File: config.mk
export PLATFORM = ihp-sg13g2
export DESIGN_NAME = morse_sequencer_flat
export DESIGN_NICKNAME = d
export VERILOG_FILES = /design/src/rtl/morse_pkg.sv /design/src/rtl/morse_sequencer_if.sv /design/src/rtl/morse_unit_timer.sv /design/src/rtl/morse_sequencer.sv /design/src/flat_wrapper.sv
export SDC_FILE = /design/constraint.sdc
export NUM_CORES = 1
export LEC_CHECK = 0
export BUFFER_PORTS_ARGS = -buffer_cell sg13g2_buf_2
export CAP_MARGIN = 20
export CORE_UTILIZATION = 50
export DETAILED_ROUTE_END_ITERATION = 8
export HOLD_SLACK_MARGIN = 0.1
export PLACE_DENSITY = 0.68
export SLEW_MARGIN = 10
export SYNTH_ARGS = -nofsm -noshare
export SYNTH_HDL_FRONTEND = slang
export SYNTH_SLANG_ARGS = --single-unit
File: constraint.sdc
create_clock -name clk -period 2.02 [get_ports clk]
set_input_delay 0.202 -clock clk [delete_from_list [all_inputs] [get_ports clk]]
set_output_delay 0.202 -clock clk [all_outputs]
set_load 0.05 [all_outputs]
File: src/rtl/morse_pkg.sv
// Shared types, unit multiples and the PS/2 set-2 scan-code to Morse lookup
// used by the Morse sequencer.
package morse_pkg;

    typedef enum logic [2:0] {
        IDLE,
        MARK,
        ELEM_GAP,
        CHAR_GAP,
        WORD_GAP
    } state_t;

    typedef enum logic [1:0] {
        K_UNKNOWN,
        K_PATTERN,
        K_SPACE
    } kind_t;

    // bits are left-aligned: element 0 is bits[4], 1 = dash
    typedef struct packed {
        kind_t      kind;
        logic [2:0] len;
        logic [4:0] bits;
    } lookup_t;

    localparam logic [2:0] U_DOT        = 3'd1;
    localparam logic [2:0] U_DASH       = 3'd3;
    localparam logic [2:0] U_ELEM_GAP   = 3'd1;
    localparam logic [2:0] U_CHAR_GAP   = 3'd3;
    localparam logic [2:0] U_WORD_EXTRA = 3'd4;

    localparam logic [7:0] CODE_SPACE = 8'h29;
    localparam logic [7:0] CODE_BREAK = 8'hF0;
    localparam logic [7:0] CODE_EXT   = 8'hE0;

    function automatic lookup_t mk(input logic [2:0] len, input logic [4:0] bits);
        lookup_t r;
        r.kind = K_PATTERN;
        r.len  = len;
        r.bits = bits;
        return r;
    endfunction

    function automatic lookup_t morse_lookup(input logic [7:0] code);
        lookup_t r;
        r.kind = K_UNKNOWN;
        r.len  = 3'd0;
        r.bits = 5'd0;
        case (code)
            8'h1C: r = mk(3'd2, 5'b01000); // A
            8'h32: r = mk(3'd4, 5'b10000); // B
            8'h21: r = mk(3'd4, 5'b10100); // C
            8'h23: r = mk(3'd3, 5'b10000); // D
            8'h24: r = mk(3'd1, 5'b00000); // E
            8'h2B: r = mk(3'd4, 5'b00100); // F
            8'h34: r = mk(3'd3, 5'b11000); // G
            8'h33: r = mk(3'd4, 5'b00000); // H
            8'h43: r = mk(3'd2, 5'b00000); // I
            8'h3B: r = mk(3'd4, 5'b01110); // J
            8'h42: r = mk(3'd3, 5'b10100); // K
            8'h4B: r = mk(3'd4, 5'b01000); // L
            8'h3A: r = mk(3'd2, 5'b11000); // M
            8'h31: r = mk(3'd2, 5'b10000); // N
            8'h44: r = mk(3'd3, 5'b11100); // O
            8'h4D: r = mk(3'd4, 5'b01100); // P
            8'h15: r = mk(3'd4, 5'b11010); // Q
            8'h2D: r = mk(3'd3, 5'b01000); // R
            8'h1B: r = mk(3'd3, 5'b00000); // S
            8'h2C: r = mk(3'd1, 5'b10000); // T
            8'h3C: r = mk(3'd3, 5'b00100); // U
            8'h2A: r = mk(3'd4, 5'b00010); // V
            8'h1D: r = mk(3'd3, 5'b01100); // W
            8'h22: r = mk(3'd4, 5'b10010); // X
            8'h35: r = mk(3'd4, 5'b10110); // Y
            8'h1A: r = mk(3'd4, 5'b11000); // Z
            8'h45: r = mk(3'd5, 5'b11111); // 0
            8'h16: r = mk(3'd5, 5'b01111); // 1
            8'h1E: r = mk(3'd5, 5'b00111); // 2
            8'h26: r = mk(3'd5, 5'b00011); // 3
            8'h25: r = mk(3'd5, 5'b00001); // 4
            8'h2E: r = mk(3'd5, 5'b00000); // 5
            8'h36: r = mk(3'd5, 5'b10000); // 6
            8'h3D: r = mk(3'd5, 5'b11000); // 7
            8'h3E: r = mk(3'd5, 5'b11100); // 8
            8'h46: r = mk(3'd5, 5'b11110); // 9
            CODE_SPACE: r.kind = K_SPACE;
            CODE_BREAK, CODE_EXT: r.kind = K_UNKNOWN;
            default: r.kind = K_UNKNOWN;
        endcase
        return r;
    endfunction

endpackage

File: src/rtl/morse_sequencer_if.sv
// Character handshake between the keyboard buffer and the Morse sequencer.
interface morse_sequencer_if;
    logic [7:0] sym_data;
    logic       sym_valid;
    logic       sym_ready;

    modport master (output sym_data, output sym_valid, input sym_ready);
    modport slave  (input sym_data, input sym_valid, output sym_ready);
endinterface

File: src/rtl/morse_unit_timer.sv
// Loadable down-counter; done is high while the count sits at zero.
module morse_unit_timer #(
    parameter int W = 4
) (
    input  logic         clk,
    input  logic         rst,
    input  logic         load,
    input  logic [W-1:0] load_val,
    output logic         done
);
    logic [W-1:0] count_q, count_d;

    always_comb begin
        count_d = count_q;
        if (load)
            count_d = load_val;
        else if (count_q != '0)
            count_d = count_q - 1'b1;
    end

    always_ff @(posedge clk) begin
        if (rst)
            count_q <= '0;
        else
            count_q <= count_d;
    end

    assign done = (count_q == '0);
endmodule

File: src/rtl/morse_sequencer.sv
// Turns accepted scan codes into keyed Morse timing on morse_code_out,
// with ITU element, character and word spacing measured in units.
module morse_sequencer
    import morse_pkg::*;
#(
    parameter int UNIT_CYCLES = 1200000
) (
    input  logic              clk,
    input  logic              rst,
    morse_sequencer_if.slave  sym,
    output logic              morse_code_out,
    output logic              busy
);
    localparam int CW = $clog2(UNIT_CYCLES * 4);

    state_t     state_q, state_d;
    logic [4:0] pat_q, pat_d;
    logic [2:0] len_q, len_d;
    logic [2:0] idx_q, idx_d;
    logic       out_q, out_d;

    logic          load;
    logic [2:0]    load_units;
    logic [CW-1:0] load_val;
    logic          done;
    lookup_t       lk;
    logic [4:0]    next_pat;
    logic [2:0]    idx_inc;

    assign load_val = CW'(32'(load_units) * 32'(UNIT_CYCLES) - 32'd1);
    assign idx_inc  = idx_q + 3'd1;
    assign next_pat = pat_q << idx_inc;

    morse_unit_timer #(.W(CW)) u_timer (
        .clk      (clk),
        .rst      (rst),
        .load     (load),
        .load_val (load_val),
        .done     (done)
    );

    always_comb begin
        state_d    = state_q;
        pat_d      = pat_q;
        len_d      = len_q;
        idx_d      = idx_q;
        load       = 1'b0;
        load_units = U_DOT;
        lk         = morse_lookup(sym.sym_data);
        case (state_q)
            IDLE: begin
                if (sym.sym_valid) begin
                    case (lk.kind)
                        K_PATTERN: begin
                            state_d    = MARK;
                            pat_d      = lk.bits;
                            len_d      = lk.len;
                            idx_d      = 3'd0;
                            load       = 1'b1;
                            load_units = lk.bits[4] ? U_DASH : U_DOT;
                        end
                        K_SPACE: begin
                            state_d    = WORD_GAP;
                            load       = 1'b1;
                            load_units = U_WORD_EXTRA;
                        end
                        default: ; // unknown codes and prefixes are swallowed
                    endcase
                end
            end
            MARK: begin
                if (done) begin
                    load = 1'b1;
                    if (idx_inc < len_q) begin
                        state_d    = ELEM_GAP;
                        load_units = U_ELEM_GAP;
                    end else begin
                        state_d    = CHAR_GAP;
                        load_units = U_CHAR_GAP;
                    end
                end
            end
            ELEM_GAP: begin
                if (done) begin
                    state_d    = MARK;
                    idx_d      = idx_inc;
                    load       = 1'b1;
                    load_units = next_pat[4] ? U_DASH : U_DOT;
                end
            end
            CHAR_GAP: begin
                if (done) begin
                    state_d = IDLE;
                    pat_d   = 5'd0;
                    len_d   = 3'd0;
                    idx_d   = 3'd0;
                end
            end
            WORD_GAP: begin
                if (done)
                    state_d = IDLE;
            end
            default: state_d = IDLE;
        endcase
        out_d = (state_d == MARK);
    end

    always_ff @(posedge clk) begin
        if (rst) begin
            state_q <= IDLE;
            pat_q   <= 5'd0;
            len_q   <= 3'd0;
            idx_q   <= 3'd0;
            out_q   <= 1'b0;
        end else begin
            state_q <= state_d;
            pat_q   <= pat_d;
            len_q   <= len_d;
            idx_q   <= idx_d;
            out_q   <= out_d;
        end
    end

    assign morse_code_out = out_q;
    assign busy           = (state_q != IDLE);
    assign sym.sym_ready  = (state_q == IDLE);
endmodule

File: src/flat_wrapper.sv
// flat-port wrapper written by rule: the top's interface ports become plain ports
module morse_sequencer_flat import morse_pkg::*;
#(
    parameter int UNIT_CYCLES = 1200000
)
  (clk, rst, morse_code_out, busy, sym_sym_data, sym_sym_valid, sym_sym_ready);
  morse_sequencer_if sym_i ();
  input  logic clk;
  input  logic rst;
  output logic morse_code_out;
  output logic busy;
  input wire logic [$bits(sym_i.sym_data)-1:0] sym_sym_data;
  input wire logic [$bits(sym_i.sym_valid)-1:0] sym_sym_valid;
  output wire logic [$bits(sym_i.sym_ready)-1:0] sym_sym_ready;
  assign sym_i.sym_data = sym_sym_data;
  assign sym_i.sym_valid = sym_sym_valid;
  assign sym_sym_ready = sym_i.sym_ready;
  morse_sequencer #(.UNIT_CYCLES(UNIT_CYCLES)) u_core (.clk(clk), .rst(rst), .sym(sym_i), .morse_code_out(morse_code_out), .busy(busy));
endmodule
# == Word level (Yosys, flattened, before mapping) ==
# Index checks and enable logic that the tools add are counted.
# classes
add_sub_neg,3
mul,1
order_cmp,1
eq_ne,48
n_shift,1
muxes,35
n_reduce_logical,13
# ops
operator,n
$pmux 8 s36,1
$eq 8x6->1 const B,23
$eq 8x5->1 const B,7
$eq 8x7->1 const B,7
$mux 23,2
$sub 23x1->23 const B,2
$mux 3,13
$reduce_or 36->1,1
$logic_not 23->1,1
$reduce_bool 23->1,1
$pmux 3 s2,3
$pmux 3 s3,2
$mul 3x14->16 const B,1
$mux 5,3
$pmux 3 s4,1
$pmux 5 s2,1
$eq 3x1->1 const B,2
$eq 3x2->1 const B,2
$mux 2,3
$ne 2x1->1 const B,3
$reduce_bool 3->1,2
$reduce_or 2->1,3
$reduce_and 5->1,1
$shl 5x3->5,1
12 further kinds,16
# totals
ff_bits,38
wordCells,108

# == Logic depth before layout (Yosys ltp) ==
# depth
word_depth,10
depth_mapped,11
mapped_depth_nobuf,8

# == Modules after synthesis ==
# A second synthesis with hierarchy kept.
# unflattened
cells_unflattened,443
hier_area_um2,6048.7
# modules_own_cells
module,instances,cells_per_inst,area_each_um2
morse_sequencer,1,279,3519.5
morse_unit_timer,1,164,2529.2

# == Worst setup path before layout ==
# No wires, ideal clock.
# synth_timing
path_type,register to register
startpoint,register u_core.state_q[2]
endpoint,register u_core.u_timer.count_q[16]
setup_time_ns,0.125
arrival_ns,1.740
path_slack_ns,0.154
stages_incl_launch_ff,9
path_buffers,2
period_less_slack_ns,1.866
path_cell_list,dfrbpq_1 nor3_1 and2_1 buf_4 and4_2 o21ai_1 a21o_2 buf_8 a21oi_1
# synth_via
elab_chain_cells,5
elab_cells_between_ends,10
classes_between,1 x add/sub; 1 x mul; 2 x eq/ne; 3 x mux; 3 x reduce/logical
# synth_lines
item,line,rtl
from (decl),morse_sequencer.sv:16,"state_t state_q, state_d;"
from (signal assigned),morse_sequencer.sv:116,state_q <= state_d;
$logic_not 3->1 (*),--,
named net sym_sym_ready,flat_wrapper.sv:14,output wire logic [$bits(sym_i.sym_ready)-1:0] sym_sym_ready;
$pmux 3 s3,morse_sequencer.sv:50,case (state_q)
$mul 3x14->16,morse_sequencer.sv:30,assign load_val = CW'(32'(load_units) * 32'(UNIT_CYCLES) - 32'd1);
$sub 23x1->23,morse_sequencer.sv:30,
$mux 23,morse_unit_timer.sv:15,if (load)
to (signal assigned),morse_unit_timer.sv:25,count_q <= count_d;
to (decl),morse_unit_timer.sv:11,"logic [W-1:0] count_q, count_d;"
# Mark *: on every way through the listed nets, which the timed path passes. The rest lies on a longest branch.
# A chain may end at the register's enable or synchronous reset.

# == Final worst setup path ==
# layout_timing
startpoint,input port sym_sym_data[7]
endpoint,register u_core.pat_q[2]
# layout_via
elab_chain_cells,6
elab_cells_between_ends,46
classes_between,39 x eq/ne; 5 x mux; 2 x reduce/logical
# layout_lines
item,line,rtl
from (decl),flat_wrapper.sv:12,input wire logic [$bits(sym_i.sym_data)-1:0] sym_sym_data;
"$eq 8x5->1, or another cell as far along",morse_pkg.sv:49,case (code)
$reduce_or 36->1 (no source line),--,
$pmux 2 s2,morse_pkg.sv:49,
$eq 2x1->1,morse_sequencer.sv:53,case (lk.kind)
$ne 2x1->1 (no source line),--,
$reduce_and 4->1 (no source line),--,
to (signal assigned),morse_sequencer.sv:117,pat_q <= pat_d;
to (decl),morse_sequencer.sv:17,"logic [4:0] pat_q, pat_d;"
# Parallel ways exist; a longest one is shown, timed or not. The select of a mux whose other input is x is not followed.

==> flow_summary.yaml <==
clock_tree:
  cts.clk_slew.worst_paths_ns: 0.04
  h-tree-depth: 3
  cts_buffers: 9
  worstSkewPairLatency_ns: 0.22
  holdBufCountCts: 0
  cts_sinks: 38
  cts-root-buf: "buf_4"
  cts_tree: "built"
  clock_path_buffers: 2
  postCtsSetupBuffers: 0
  cts_resized: 0
global_route:
  grt_overflow: 0
  grt_pass1_vias: 2886
  grt_max_degree: 9
  grt_pass1_wl_mm: 16.11
  grt_usage_pct: 7.107
  antenna_found_initial: 0
synthesis:
  ys_types: 39
  synth_seq_cells: 38
  yosys_warnings: 1
  synth.area.mux_share_pct: 0.6669
  syn_inst: 383
  ys_seq_area_share_pct: 34.21
  synth_area_mm2: 0.005441
  synthSimpleGateAreaFrac_pct: 34.21
  synth_compound_area_share_pct: 18.37
  synth_comb_area_leader: "simple AND/OR/NAND/NOR gates"
  syn_area_per_cell_um2: 14.21
  synth_xor_area_share_pct: 4.802
cells_and_area:
  antenna_cells: 0
  multiInputGateArea_mm2: 0.003159
  regArea_mm2: 0.001862
  stdcell_area_mm2: 0.005850
  fin_nets: 466
  fillerInstances: 642
  final_cell_mix: "dfrbpq_1 (38), tiehi (38), a21oi_1 (36), nor2_1 (33), o21ai_1 (27)"
  syn_to_final_growth_pct: 7.503
  final_layout_size_suffix_gt1_share_pct: 10.99
floorplan:
  core_region_area_mm2: 0.01058
  tapCellCount: 0
  fp.dieH_um: 139.3
  start_util_pct: 51.42
  die_x_um: 139.3
  io_pins: 14
  core.rowCount: 27
  die_area_mm2: 0.01941
critical_path:
  crit_type: "input pin to register"
  path_max_fanout: 7
  cp-start-kind: "input pin"
  slowest_delay_ns: 0.28
  reg2reg_depth: 8
  path_cells: "buf_2 -> nand2b_1 -> buf_2 -> nor2_1 -> a21o_1 -> nor3_1 -> nand4_1 -> a22oi_1 -> buf_1 -> buf_1 -> o21ai_1"
  arrival_ns: 1.89
  cp_slowest_cell: "nand4_1"
  worst_setup_path_end_kind: "register"
  r2r_slack_ns: 0.25
  reg2reg_from: "u_core.u_timer.count_q[3]"
  r2r-end: "u_core.u_timer.count_q[20]"
  worstPathRequired_ns: 2.12
timing:
  drv_fanout: 0
  skew_ns: 0.005350
  tns_ns: 0
  worst_slew_margin_rel_pct: 87.59
  setup_viol_count_final: 0
  finalMaxSlewViolations: 0
  post-route-period-util_pct: 88.73
  fin_crit_ns: 1.792
  rsz0062_at_grt: "no"
  max_freq_mhz: 557.9
  final_hold_viol_count: 0
  tightestPinTransition_ns: 0.3111
power_and_ir_drop:
  ir_drop_v: 0.005452
  power_density_mw_per_mm2: 432.5
  p_leak_nw: 310.2
detailed_routing:
  drt-metal2-wl_mm: 4.859
  wl_metal4_um: 437
  drc: 0
  viasPerCell: 6.273
  vias: 2854
  drt-pass1-iter-count: 4
  routed_wl_mm: 9.713
  wl_per_cell_um: 21.35
  drtIter0Drc: 319
  dr_wl_metal3_mm: 4.381
  postRouteAntennaNets: 0
hold_path:
  min-delay-start: "rst"
  whs_path_depth: 2
  min_delay_worst_endpoint: "u_core.pat_q[4]"
  hold_path_class: "input pin to register"
place:
  dpl.hpwl_mm: 7.695
  gp_congestion: 0.4781
  portBuffers: 13
  place_area_mm2: 0.005708
job:
  cap_violations: 0
status:
  status: "finished clean"
[cells in the mapped netlist]
| cell type | instances | area, µm² |
|---|---|---|
| a21o_1 | 8 | 101.6 |
| a21o_2 | 1 | 14.52 |
| a21oi_1 | 36 | 326.6 |
| a21oi_2 | 11 | 159.7 |
| a221oi_1 | 3 | 43.55 |
| a22oi_1 | 10 | 108.5 |
| and2_1 | 6 | 54.43 |
| and3_1 | 1 | 12.70 |
| and4_1 | 1 | 14.52 |
| and4_2 | 1 | 16.33 |
| buf_1 | 6 | 43.55 |
| buf_16 | 1 | 45.36 |
| buf_2 | 1 | 9.072 |
| buf_4 | 3 | 43.55 |
| buf_8 | 9 | 212.3 |
| dfrbpq_1 | 38 | 1862 |
| inv_1 | 11 | 59.88 |
| mux2_1 | 2 | 36.29 |
| nand2_1 | 20 | 145.2 |
| nand2b_1 | 20 | 181.4 |
| nand2b_2 | 4 | 58.06 |
| nand3_1 | 19 | 172.4 |
| nand3b_1 | 9 | 114.3 |
| nand4_1 | 8 | 87.09 |
| nor2_1 | 33 | 239.5 |
| nor2_2 | 1 | 10.89 |
| nor2b_1 | 13 | 117.9 |
| nor2b_2 | 2 | 25.40 |
| nor3_1 | 24 | 217.7 |
| nor4_1 | 18 | 196.0 |
| nor4_2 | 2 | 43.55 |
| o21ai_1 | 27 | 244.9 |
| or2_1 | 10 | 90.72 |
| or2_2 | 1 | 10.89 |
| or3_1 | 3 | 38.10 |
| or4_1 | 1 | 14.52 |
| tiehi | 1 | 7.258 |
| xnor2_1 | 11 | 159.7 |
| xor2_1 | 7 | 101.6 |
[logic make-up after synthesis]
group | after synthesis
other | 1
buffers and inverters | 31
AOI/OAI and AO/OA | 96
DFF | 38
xor gates and xnor gates | 18
and+or+nand+nor | 197
muxes | 2
[worst max-delay path, delay by kind of cell]
kind | cells | cell delay [ns]
and+or+nand+nor | 4 | 0.71
buffers and inverters | 4 | 0.53
AOI/OAI and AO/OA | 3 | 0.44
[cell type report]
cell class | instances | share of cell area (%)
multi-input combinational | 313 | 54.00
clock buffer | 9 | 2.233
clock inverter | 2 | 0.1861
inverter | 11 | 1.024
sequential | 38 | 31.82
tie | 38 | 4.715
timing repair buffer | 44 | 6.017
[flip-flops by register name (all words and copies together) (netlist names)]
| signal | flops |
|---|---|
| u_core.morse_code_out | 1 |
| u_core.u_timer.count_q | 23 |
| u_core.pat_q | 5 |
| u_core.state_q | 3 |
| u_core.idx_q | 3 |
| u_core.len_q | 3 |
[how the worst max path moves through the flow]
stage	from	endpoint	slack, ns	cells past startpoint
after global routing	sym_sym_data[7]	u_core.pat_q[0]	0.09	11
final	sym_sym_data[7]	u_core.pat_q[2]	0.23	11
after CTS	sym_sym_data[7]	u_core.pat_q[2]	0.27	11
after floorplan	u_core.state_q[2]	u_core.u_timer.count_q[16]	0.15	8
after detailed placement	sym_sym_data[7]	u_core.pat_q[2]	0.04	11
after global placement	sym_sym_data[7]	u_core.u_timer.count_q[0]	0.09	11
[report_power, final]
part	switching, W	total (W)	internal, W
logic	0.000422	0.000813	0.000391
clock network	0.000159	0.000325	0.000166
registers	0.000109	0.00139	0.00128
[stage by stage]
step | hold slack (ns) | total power [W] | util [%] | cells | setup slack (ns)
after global placement | 0.2874 | 0.002187 | 53.94 | 444 | 0.08843
final | 0.1413 | 0.002530 | 55.28 | 455 | 0.2276
after global routing | 0.1181 | 0.002676 | 55.28 | 455 | 0.09092
after floorplan | 0.2712 | 0.002077 | - | 420 | 0.1545
after CTS | 0.1257 | 0.002536 | 55.28 | 455 | 0.2693
after detailed placement | 0.2965 | 0.002205 | 53.94 | 444 | 0.03935
[layer usage]
metal,part of all wire (%),vias up,track usage [%]
Metal5,0.36,-,0
Metal4,4.5,4,0
Metal3,45,81,11.44
Metal2,50,1271,17.74
Metal1,-,1498,-
No activity file was read; power rests on OpenSTA's default activity.
